## config.mk

```make
export PLATFORM = ihp-sg13g2
export DESIGN_NAME = vending_machine
export DESIGN_NICKNAME = d
export VERILOG_FILES = /design/src/rtl/vending_machine.sv
export SDC_FILE = /design/constraint.sdc
export NUM_CORES = 1
export LEC_CHECK = 0
export BUFFER_PORTS_ARGS = -buffer_cell sg13g2_buf_2
export CORE_AREA = 20 20 83 86
export CTS_CLUSTER_DIAMETER = 80
export CTS_CLUSTER_SIZE = 6
export DETAILED_ROUTE_END_ITERATION = 16
export DIE_AREA = 0 0 103 106
export PLACE_DENSITY = 0.42
export SETUP_SLACK_MARGIN = 0.2
export SYNTH_ARGS = -nofsm -noshare
export SYNTH_HDL_FRONTEND = slang
export SYNTH_SLANG_ARGS = --single-unit
export TNS_END_PERCENT = 5
```

## constraint.sdc

```tcl
create_clock -name clk -period 1.3 [get_ports clk]
set_clock_uncertainty 0.1 [all_clocks]
set_input_delay 0.13 -clock clk [delete_from_list [all_inputs] [get_ports clk]]
set_output_delay 0.13 -clock clk [all_outputs]
set_load 0.02 [all_outputs]
```

## src/rtl/vending_machine.sv

```systemverilog
// vending_machine: single-item coin controller (P1/P5 coins, item pulse, per-peso change train).
// Optional build macro COIN_EDGE_DETECT_EN: coins count only on a 0->1 transition of P1/P5.
`default_nettype none

// ============================================================================
// Module      : vending_machine
// Description : Accumulates 1- and 5-peso coins, vends one item when credit
//               reaches PRICE and returns any excess as 1-cycle change pulses.
//               Macro COIN_EDGE_DETECT_EN selects edge-qualified coin sampling.
// Revision    : 1.0 - initial release
// ============================================================================
module vending_machine #(
  parameter int PRICE = 3,
  parameter int CW    = 4
) (
  input  logic clk,
  input  logic R,
  input  logic P1,
  input  logic P5,
  output logic item,
  output logic change
);

  typedef enum logic [0:0] {
    IDLE     = 1'b0,
    DISPENSE = 1'b1
  } state_t;

  localparam logic [CW-1:0] PRICE_C = CW'(PRICE);

  state_t        state_q;
  logic [CW-1:0] credit_q;
  logic [CW-1:0] left_q;
  logic          item_q;
  logic          change_q;

  logic          coin1_d;
  logic          coin5_d;
  logic [2:0]    coin_v_d;
  logic [CW-1:0] total_d;
  logic [CW-1:0] excess_d;

`ifdef COIN_EDGE_DETECT_EN
  logic p1_prev_q;
  logic p5_prev_q;

  // Sample history keeps updating while dispensing so a coin held across
  // the return to IDLE is not counted a second time.
  always_ff @(posedge clk) begin
    if (R) begin
      p1_prev_q <= 1'b0;
      p5_prev_q <= 1'b0;
    end else begin
      p1_prev_q <= P1;
      p5_prev_q <= P5;
    end
  end

  assign coin1_d = P1 & ~p1_prev_q;
  assign coin5_d = P5 & ~p5_prev_q;
`else
  assign coin1_d = P1;
  assign coin5_d = P5;
`endif

  assign coin_v_d = (coin1_d ? 3'd1 : 3'd0) + (coin5_d ? 3'd5 : 3'd0);
  assign total_d  = credit_q + CW'(coin_v_d);
  assign excess_d = total_d - PRICE_C;

  always_ff @(posedge clk) begin
    if (R) begin
      state_q  <= IDLE;
      credit_q <= '0;
      left_q   <= '0;
      item_q   <= 1'b0;
      change_q <= 1'b0;
    end else begin
      item_q   <= 1'b0;
      change_q <= 1'b0;
      case (state_q)
        IDLE: begin
          if (coin_v_d != 3'd0) begin
            if (total_d < PRICE_C) begin
              credit_q <= total_d;
            end else begin
              item_q   <= 1'b1;
              credit_q <= '0;
              if (excess_d != '0) begin
                // First change pulse rides alongside the item pulse.
                change_q <= 1'b1;
                left_q   <= excess_d - CW'(1);
                state_q  <= (excess_d > CW'(1)) ? DISPENSE : IDLE;
              end
            end
          end
        end
        DISPENSE: begin
          change_q <= 1'b1;
          left_q   <= left_q - CW'(1);
          if (left_q == CW'(1)) begin
            state_q <= IDLE;
          end
        end
        default: state_q <= IDLE;
      endcase
    end
  end

  assign item   = item_q;
  assign change = change_q;

endmodule

`default_nettype wire

```

==> results of run 1 <==
cells by family after synthesis:
| kind of cell | synth area share, % |
|---|---|
| buf+inv | 10.53 |
| xor+xnor | 1.404 |
| simple gates | 22.28 |
| compound gates | 22.46 |
| other cells | 0.7018 |
| flops | 42.63 |
final timing paths:
check | from | to | slack, ps | cells past startpoint
min reg2reg | left_q[3]$_SDFFE_PP0P_ | left_q[3]$_SDFFE_PP0P_ | 190 | 2
min | P1 | change$_SDFF_PP0_ | 100 | 3
max | R | left_q[1]$_SDFFE_PP0P_ | 320 | 5
max reg2reg | credit_q[0]$_SDFFE_PP0P_ | left_q[3]$_SDFFE_PP0P_ | 330 | 4
cell usage after synthesis, types with 3 or more instances:
master / count
a221oi_1: 4
dfrbpq_1: 9
o21ai_1: 6
a21o_1: 3
nor2_1: 4
a21oi_1: 9
inv_1: 7
buf_8: 3
layer usage:
layer   routed length [um]  up-vias  GRT usage (%)
Metal5                   0        -              0
Metal1                   -      277              -
Metal3                 743       14          3.588
Metal2                 930      226          6.437
Metal4                  52        0              0
flip-flops by register name, summed over array words and instances (netlist names):
signal    count
change        1
credit_q      2
item          1
left_q        4
state_q       1
critical path: cells and delay by family:
family / cells / cell delay (ps)
AO/OA/AOI/OAI: 2 / 220
buffers and inverters: 2 / 460
AND/OR/NAND/NOR: 1 / 130
final cells by class:
| cell class | count | area share [%] |
|---|---|---|
| clock buffers | 3 | 2.333 |
| clock inverters | 1 | 0.4666 |
| inverters | 7 | 3.266 |
| multi-input cells | 47 | 40.90 |
| flip-flops and latches | 9 | 37.79 |
| tie cells | 9 | 5.599 |
| repair buffers | 13 | 9.642 |
through the flow:
stage | hold WS (ps) | setup slack [ps]
floorplan | 82.72 | 513.3
global placement | 178.0 | 306.9
detailed placement | 176.1 | 348.1
CTS | 8.216 | 326.5
global route | 89.66 | 246.7
finish | 102.5 | 315.2
power breakdown:
| part | switching [mW] | internal, mW |
|---|---|---|
| Combinational | 0.0426 | 0.0348 |
| Sequential | 0.0141 | 0.398 |
| Clock | 0.0621 | 0.0482 |
==> key figures, run 1 <==
Clocking
  – Number of hold buffers added after CTS: 0
  – CTS Sinks: 9
  – CTS tree: done
  – CTS clk-pin slew, worst paths: 60 ps
  – Maximum clock insertion buffer count: 2
  – CTS HTree Levels: 1
  – Post_cts resized: 0
  – Worst skew pair latency: 160 ps
  – CTS buffer count: 3
  – Root Buffer: buf_2
  – # Post-CTS Setup Buffers: 0

Timing
  – Final hold viol count: 0
  – Worst slew pin tran: 164.1 ps
  – RSZ-0062 raised after global routing: no
  – Final TNS setup: 0 ps
  – Relative slew slack: 93.46%
  – Max-fanout violation count: 0
  – Final period utilization: 75.75%
  – Fmax: 1015 MHz
  – Min cycle time layout: 984.8 ps
  – Setup violators final: 0
  – Slew Limit Fails: 0

Setup path
  – Data arrival time of the critical path: 930 ps
  – Crit-path cells: dlygate4sd3_1 -> buf_2 -> or2_1 -> a221oi_1 -> a21o_1
  – Crit path max-delay cell type: dlygate4sd3_1
  – Crit Path Class: input port to flop
  – Largest stage delay on the critical path: 360 ps
  – Req. time, crit path: 1250 ps
  – CP Capture Type: flop
  – CP Launch Type: input port
  – Max Fanout on Critical Path: 5

Yosys
  – Synth Register Bits: 9
  – Yosys warning total: 1
  – Sequential area share after synthesis: 42.63%
  – Ranking of synthesized cells by area: dfrbpq_1, a21oi_1, buf_8, a221oi_1, o21ai_1
  – Top-area cell type share of the netlist area: 42.63%
  – Dominant synthesized flop cell: dfrbpq_1
  – Cells after synthesis: 67
  – Mapped Area: 0.001034 mm2
  – Yosys top cell by area: dfrbpq_1
  – Syn Area/Cell: 15.44 um2
  – Netlist cell types: 22

Cells and area
  – Layout cell share with drive strength beyond 1: 11.24%
  – Post-Layout Cell Count: 89
  – Ant diodes: 0
  – Layout net count: 94
  – Most frequent cells in the layout: a21oi_1, dfrbpq_1, tiehi
  – Reg area: 440.9 um2
  – Final Cell Area: 0.001167 mm2
  – Area Growth Syn to Fin: 12.81%
  – Area of the multi-input gates: 477.2 um2
  – Layout Utilization: 30.91%
  – Fill count: 259

Flow run
  – Maximum Capacitance Violations: 0

Global routing
  – GRT Total Usage: 2.399%
  – Largest net degree at the start of global routing: 9
  – Initial antenna violation count: 0
  – Grt ovf: 0
  – Wire length of the first global-routing pass: 2.786 mm
  – Number of global-route vias before repair: 495

Place
  – Placed cells: 84
  – Placed instance area: 0.001118 mm2
  – GPL Wtd Cong: 0.4694
  – I/O Buffers: 5
  – DPL Wire Length: 1.337 mm

Die
  – Core region area: 0.003774 mm2
  – Die span in y: 106 um
  – Die W: 103 um
  – # rows: 16
  – Tap Cells: 0
  – Full die area: 0.01092 mm2
  – # IOs: 6
  – Starting density of the core: 27.40%

Power and ir drop
  – Peak supply drop: 1688 uV
  – Final Power: 0.6001 mW
  – Leakage: 165.6 nW
  – Pwr/cell area: 514.4 mW/mm2

Detailed routing
  – Wirelength, routed: 1.725 mm
  – Length of the first detailed-routing pass in iterations: 4
  – Drt wl/cell: 19.38 um
  – Vias per inst: 5.809
  – Drt drc: 0
  – Via count: 517
  – Post-route ant nets: 0
  – DRT iter0 DRCs: 30

Outcome
  – Status: finished clean

Min path
  – Hold crit path type: input port to flop
(Power assumes the default switching activity.)
==> run 2: changes to the inputs <==
- ABC_AREA: default -> 1
- PLACE_DENSITY: 0.42 -> 0.43
- clock period: 1.3 -> 0.9 ns (I/O delays scaled with it)
==> key figures, run 2 <==
Setup path
  – Buf/Inv on CP: 1 (was 2)
  – Max Fanout on Critical Path: 7 (was 5)
  – Crit path max-delay cell type: dfrbpq_2 (was dlygate4sd3_1)
  – CP Capture Type: flop (unchanged)
  – Reg2Reg Launch Point: credit_q[0]$_SDFFE_PP0P_ (unchanged)
  – CP Launch Type: flop (was input port)
  – Crit-path cells: inv_8 -> o21ai_1 -> nand2_2 -> nand3_1 -> nor2b_2 -> nor2_1 (was dlygate4sd3_1 -> buf_2 -> or2_1 -> a221oi_1 -> a21o_1)
  – Worst r2r path cells: 6 (was 4)
  – CP top delay family: simple AND/OR/NAND/NOR gates (was buffers and inverters)
  – Largest stage delay on the critical path: 240 ps (was 360 ps)
  – Reg2Reg Setup Slack: -60 ps (was 330 ps)
  – Req. time, crit path: 860 ps (was 1250 ps)
  – R2R Path End: left_q[1]$_SDFFE_PP0P_ (was left_q[3]$_SDFFE_PP0P_)
  – Data arrival time of the critical path: 920 ps (was 930 ps)
  – Crit Path Class: flop to flop (was input port to flop)

Cells and area
  – Most frequent cells in the layout: nand2_1, nor2_1, inv_1, buf_1, tiehi (was a21oi_1, dfrbpq_1, tiehi)
  – Area of the multi-input gates: 482.6 um2 (was 477.2 um2)
  – Layout Utilization: 33.03% (was 30.91%)
  – Layout cell share with drive strength beyond 1: 14.95% (was 11.24%)
  – Max FFs per register: 4 (unchanged)
  – Ant diodes: 0 (unchanged)
  – Layout net count: 112 (was 94)
  – Fill count: 274 (was 259)
  – Area Growth Syn to Fin: 24.23% (was 12.81%)
  – Reg area: 444.5 um2 (was 440.9 um2)
  – Register bank with the most flops: left_q (unchanged)
  – Most common cell after layout, fill and taps aside: nand2_1
  – Largest regs: left_q (4), credit_q (2) (unchanged)

Timing
  – Relative slew slack: 93.39% (was 93.46%)
  – Max-fanout violation count: 0 (unchanged)
  – RSZ-0062 raised after global routing: yes (was no)
  – Final TNS setup: -180.3 ps (was 0 ps)
  – Final hold viol count: 0 (unchanged)
  – Final period utilization: 106.5%
  – Final setup margin: -58.86 ps (was 315.2 ps)
  – Min cycle time layout: 958.9 ps
  – Setup violators final: 7 (was 0)
  – Slew Limit Fails: 0 (unchanged)
  – Worst slew pin tran: 165.8 ps (was 164.1 ps)
  – Fmax: 1043 MHz

Global routing
  – Number of global-route vias before repair: 544 (was 495)
  – GRT Total Usage: 2.505% (was 2.399%)
  – Initial antenna violation count: 0 (unchanged)
  – Largest net degree at the start of global routing: 8 (was 9)
  – Wire length of the first global-routing pass: 2.930 mm (was 2.786 mm)
  – Grt ovf: 0 (unchanged)

Clocking
  – CTS tree: done (unchanged)
  – CTS Sinks: 9 (unchanged)
  – CTS buffer count: 3 (unchanged)
  – Maximum clock insertion buffer count: 2 (unchanged)
  – CTS clk-pin slew, worst paths: 60 ps (about the same)
  – Worst skew pair latency: 170 ps (was 160 ps)
  – Root Buffer: buf_2 (unchanged)
  – CTS HTree Levels: 1 (unchanged)

Yosys
  – Netlist cell types: 19 (was 22)
  – Synth Register Bits: 9 (unchanged)
  – Mapped Area: 0.001003 mm2 (was 0.001034 mm2)
  – Ranking of synthesized cells by area: dfrbpq_1, nand2_1, nor2_1, nand3_1, inv_1 (was dfrbpq_1, a21oi_1, buf_8, a221oi_1, o21ai_1)
  – Dominant synthesized flop cell: dfrbpq_1 (unchanged)
  – Top-area cell type share of the netlist area: 43.94% (was 42.63%)
  – Yosys warning total: 1 (unchanged)
  – Cells after synthesis: 78 (was 67)
  – Syn Area/Cell: 12.86 um2 (was 15.44 um2)
  – Sequential area share after synthesis: 43.94% (was 42.63%)
  – Commonest cells in the netlist: nand2_1, nor2_1, inv_1, dfrbpq_1, nand3_1 (was a21oi_1, dfrbpq_1, inv_1, o21ai_1)
  – Yosys top cell by area: dfrbpq_1 (unchanged)
  – Count leader, synth: nand2_1

Min path
  – Hold crit path type: input port to flop (unchanged)
  – WHS Endpoint: left_q[0]$_SDFFE_PP0P_ (was change$_SDFF_PP0_)
  – Hold path depth: 4 (was 3)
  – Min-Delay Startpoint: R (was P1)

Detailed routing
  – Via count: 536 (was 517)
  – Vias per inst: 5.009 (was 5.809)
  – Post-route ant nets: 0 (unchanged)
  – Drt drc: 0 (unchanged)
  – Drt wl/cell: 16.32 um (was 19.38 um)
  – Wirelength, routed: 1.746 mm (was 1.725 mm)
  – Length of the first detailed-routing pass in iterations: 4 (unchanged)
  – DRT iter0 DRCs: 30 (unchanged)

Die
  – Die span in y: 106 um (unchanged)
  – # rows: 16 (unchanged)
  – Tap Cells: 0 (unchanged)
  – # IOs: 6 (unchanged)
  – Die W: 103 um (unchanged)
  – Full die area: 0.01092 mm2 (unchanged)
  – Starting density of the core: 26.59% (was 27.40%)
  – Core region area: 0.003774 mm2 (unchanged)

Place
  – I/O Buffers: 5 (unchanged)
  – GPL Wtd Cong: 0.4652 (was 0.4694)
  – Pre-CTS setup slack: -52.65 ps (was 348.1 ps)
  – DPL Wire Length: 1.362 mm (was 1.337 mm)

Power and ir drop
  – Pwr/cell area: 834.8 mW/mm2 (was 514.4 mW/mm2)
  – Final Power: 1.041 mW (was 0.6001 mW)
  – Peak supply drop: 5755 uV (was 1688 uV)
  – Leakage: 159.0 nW (was 165.6 nW)

Outcome
  – Status: finished with violations (was finished clean)
  – Violated checks: negative setup slack

Flow run
  – Maximum Capacitance Violations: 0 (unchanged)
run 2: through the flow:
| step | instances | hold WS, ps | instance area (um2) |
|---|---|---|---|
| after global routing | 107 | 138.1 | 1246 |
| after floorplan | 86 | 45.85 | 1063 |
| after CTS | 106 | 98.10 | 1232 |
| after global placement | 99 | 116.9 | 1167 |
| after detailed placement | 99 | 114.4 | 1167 |
| final | 107 | 104.8 | 1246 |
run 2: worst max path at each step:
| stage | to | cells after the start | slack [ps] | from |
|---|---|---|---|---|
| after floorplan | left_q[1]$_SDFFE_PP0P_ | 6 | 40 | credit_q[0]$_SDFFE_PP0P_ |
| after global placement | left_q[1]$_SDFFE_PP0P_ | 7 | -60 | P5 |
| after detailed placement | left_q[1]$_SDFFE_PP0P_ | 7 | -50 | P5 |
| after CTS | state_q$_SDFF_PP0_ | 6 | -70 | credit_q[0]$_SDFFE_PP0P_ |
| after global routing | left_q[1]$_SDFFE_PP0P_ | 6 | -110 | credit_q[0]$_SDFFE_PP0P_ |
| final | left_q[1]$_SDFFE_PP0P_ | 6 | -60 | credit_q[0]$_SDFFE_PP0P_ |
run 2: routing by layer:
| layer | track usage, % | part of all wire, % | vias up | wire, um |
|---|---|---|---|---|
| Metal5 | 0 | 0 | - | 0 |
| Metal1 | - | - | 305 | - |
| Metal2 | 6.023 | 55 | 224 | 961 |
| Metal4 | 0 | 1.0 | 0 | 18 |
| Metal3 | 4.246 | 44 | 7 | 766 |
run 2: cell families after synthesis:
logic type	count (synthesis)	synth area share [%]
buffers and inverters	12	7.957
flip-flops	9	43.94
other	1	0.7233
AO/OA/AOI/OAI	11	10.31
AND/OR/NAND/NOR	44	35.62
XOR/XNOR	1	1.447
run 2: what timing repair did:
action                     CTS  global route
hold buffers                 1             0
setup buffers                2             1
hold endpoints to repair     1             0
setup endpoints to repair    9             9
pin swaps                    2             4
resized for setup            1             2
run 2: power by group:
group | internal [mW] | switching (mW)
combinational | 0.100 | 0.134
sequential | 0.609 | 0.0312
clock | 0.0698 | 0.0963
total | 0.779 | 0.261
run 2: final cells by class:
cell class / instances / area share (%)
Timing Repair Buffer: 17 / 11.35
Multi-Input combinational cell: 56 / 38.72
Clock inverter: 1 / 0.4367
Clock buffer: 3 / 2.183
Inverter: 12 / 6.405
Sequential cell: 9 / 35.66
Tie cell: 9 / 5.240
run 2: worst reg2reg max path: stages (launching register included):
cell and delay (ps):
dfrbpq_2 240, inv_8 30, o21ai_1 100, nand2_2 120
nand3_1 110, nor2b_2 130, nor2_1 30
==> run 3: changes to the inputs <==
- CORE_AREA: 20 20 83 86 -> 22 22 85 88
- DIE_AREA: 0 0 103 106 -> 0 0 107 110
==> key figures, run 3 (synthesis gave the netlist of run 2 again) <==
Setup path
  – Setup crit end: left_q[1]$_SDFFE_PP0P_ (unchanged)
  – Crit Path Class: flop to flop (unchanged)
  – Crit-path cells: inv_8 -> o21ai_1 -> nand2_2 -> buf_1 -> nand4_1 -> nand2_1 -> nor2_1 (was inv_8 -> o21ai_1 -> nand2_2 -> nand3_1 -> nor2b_2 -> nor2_1)
  – R2R Path End: left_q[1]$_SDFFE_PP0P_ (unchanged)
  – CP Launch Type: flop (unchanged)
  – Max Fanout on Critical Path: 7 (unchanged)
  – CP Capture Type: flop (unchanged)
  – Req. time, crit path: 840 ps (was 860 ps)
  – Data arrival time of the critical path: 880 ps (was 920 ps)
  – Worst setup startpoint: credit_q[0]$_SDFFE_PP0P_ (unchanged)
  – Reg2Reg Setup Slack: -40 ps (was -60 ps)
  – Crit path max-delay cell type: dfrbpq_2 (unchanged)
  – Reg2Reg Launch Point: credit_q[0]$_SDFFE_PP0P_ (unchanged)
  – Largest stage delay on the critical path: 230 ps (was 240 ps)
  – Worst r2r path cells: 7 (was 6)

Place
  – I/O Buffers: 5 (unchanged)
  – Placed instance area: 0.001203 mm2 (was 0.001167 mm2)
  – DPL Wire Length: 1.343 mm (was 1.362 mm)
  – Pre-CTS setup slack: -43.44 ps (was -52.65 ps)
  – GPL Wtd Cong: 0.4531 (was 0.4652)

Die
  – # IOs: 6 (unchanged)
  – Die W: 107 um (was 103 um)
  – Starting density of the core: 24.83% (was 26.59%)
  – Full die area: 0.01177 mm2 (was 0.01092 mm2)
  – # rows: 17 (was 16)
  – Core region area: 0.004041 mm2 (was 0.003774 mm2)
  – Tap Cells: 0 (unchanged)
  – Die span in y: 110 um (was 106 um)

Timing
  – Final period utilization: 103.9% (was 106.5%)
  – Fmax: 1069 MHz (was 1043 MHz)
  – Final TNS setup: -91.90 ps (was -180.3 ps)
  – Min cycle time layout: 935.0 ps (was 958.9 ps)
  – Final hold viol count: 0 (unchanged)
  – Worst slew pin tran: 146.4 ps (was 165.8 ps)
  – Final setup margin: -35.03 ps (was -58.86 ps)
  – Slew Limit Fails: 0 (unchanged)
  – Setup violators final: 4 (was 7)
  – RSZ-0062 raised after global routing: yes (unchanged)
  – Relative slew slack: 94.16% (was 93.39%)
  – Max-fanout violation count: 0 (unchanged)

Detailed routing
  – Length of the first detailed-routing pass in iterations: 4 (unchanged)
  – Post-route ant nets: 0 (unchanged)
  – Routed wl Metal3: 748 um (was 766 um)
  – Drt wl/cell: 15.08 um (was 16.32 um)
  – DRT iter0 DRCs: 17 (was 30)
  – Drt drc: 0 (unchanged)
  – Metal4 wire len: 47 um (was 18 um)
  – Vias per inst: 4.809 (was 5.009)
  – WL Metal2: 862 um (was 961 um)
  – Via count: 529 (was 536)
  – Top layer in use: Metal4 (unchanged)
  – Wirelength, routed: 1.659 mm (was 1.746 mm)

Global routing
  – Wire length of the first global-routing pass: 2.865 mm (was 2.930 mm)
  – Grt ovf: 0 (unchanged)
  – Largest net degree at the start of global routing: 8 (unchanged)
  – GRT Total Usage: 2.255% (was 2.505%)
  – Initial antenna violation count: 0 (unchanged)
  – Number of global-route vias before repair: 544 (unchanged)

Cells and area
  – Layout cell share with drive strength beyond 1: 13.64% (was 14.95%)
  – Most frequent cells in the layout: nand2_1, buf_1, nor2_1 (was nand2_1, nor2_1, inv_1, buf_1, tiehi)
  – Register bank with the most flops: left_q (unchanged)
  – Ant diodes: 0 (unchanged)
  – Most common cell after layout, fill and taps aside: nand2_1 (unchanged)
  – Reg area: 444.5 um2 (unchanged)
  – Largest regs: left_q (4), credit_q (2) (unchanged)
  – Max FFs per register: 4 (unchanged)
  – Final Cell Area: 0.001265 mm2 (was 0.001246 mm2)
  – Layout net count: 115 (was 112)
  – Area Growth Syn to Fin: 26.04% (was 24.23%)
  – Fill count: 291 (was 274)
  – Area of the multi-input gates: 479.0 um2 (was 482.6 um2)

Clocking
  – CTS clk-pin slew, worst paths: 60 ps (about the same)
  – Maximum clock insertion buffer count: 2 (unchanged)
  – CTS Sinks: 9 (unchanged)
  – CTS tree: done (unchanged)
  – Worst skew pair latency: 160 ps (was 170 ps)
  – CTS HTree Levels: 1 (unchanged)
  – CTS buffer count: 3 (unchanged)
  – Root Buffer: buf_2 (unchanged)

Power and ir drop
  – Leakage: 173.9 nW (was 159.0 nW)
  – Peak supply drop: 8463 uV (was 5755 uV)
  – Pwr/cell area: 820.0 mW/mm2 (was 834.8 mW/mm2)

Min path
  – Hold crit path type: input port to flop (unchanged)

Flow run
  – Maximum Capacitance Violations: 0 (unchanged)

Outcome
  – Violated checks: negative setup slack (unchanged)
  – Status: finished with violations (unchanged)
-- run 3: cell count changes in the layout (fill, tap and decap cells not counted) --
cell	before	now
buf_1	11	14
nand2_1	14	15
nand2_2	2	1
nor2_1	13	12
nor2_2	1	2
nor2b_1	0	1
nor2b_2	1	0
-- run 3: cell type report --
| type | count | share of cell area (%) |
|---|---|---|
| multi-input cells | 56 | 37.88 |
| tie cells | 9 | 5.165 |
| inverters | 12 | 6.313 |
| clock buffers | 3 | 2.152 |
| repair buffers | 20 | 12.91 |
| flip-flops and latches | 9 | 35.15 |
| clock inverters | 1 | 0.4304 |
-- run 3: where the power goes --
part | internal (mW) | switching (mW) | total (mW)
registers | 0.609 | 0.0280 | 0.637
clock network | 0.0697 | 0.0921 | 0.162
logic | 0.103 | 0.135 | 0.238
total | 0.782 | 0.255 | 1.04
-- run 3: what timing repair did --
action	CTS	global route
gates cloned	0	0
hold buffers	1	0
endpoints found under the setup margin	9	9
endpoints found under the hold margin	1	0
gates resized for setup	1	1
pin swaps	2	2
setup buffers	0	1
-- run 3: worst min-delay path by stage --
stage / startpoint / end / slack [ps] / cells after the start
6_report: R / left_q[3]$_SDFFE_PP0P_ / 100 / 4
3_3_place_gp: R / item$_SDFF_PP0_ / 110 / 2
4_1_cts: R / credit_q[1]$_SDFFE_PP0P_ / 90 / 4
5_1_grt: R / credit_q[1]$_SDFFE_PP0P_ / 110 / 4
3_5_place_dp: R / item$_SDFF_PP0_ / 120 / 2
2_1_floorplan: R / item$_SDFF_PP0_ / 50 / 1
-- run 3: through the flow --
step	hold WS (ps)	total power, mW	utilization, %	instances
2_1_floorplan	45.85	0.7935	-	86
3_3_place_gp	113.2	0.8836	29.77	104
3_5_place_dp	115.1	0.8787	29.77	104
4_1_cts	94.22	1.049	31.03	109
5_1_grt	111.9	1.102	31.30	110
6_report	104.4	1.037	31.30	110
-- run 3: worst max-delay path, delay by kind of cell (launching register included) --
kind	cells	cell delay, ps
flops	1	230
buf+inv	2	120
compound gates	1	100
simple gates	4	270
-- run 3: metal layers --
| layer | global-route usage, % | vias to the layer above |
|---|---|---|
| Metal1 | - | 310 |
| Metal2 | 5.596 | 210 |
| Metal3 | 3.631 | 9 |
| Metal4 | 0 | 0 |
| Metal5 | 0 | - |
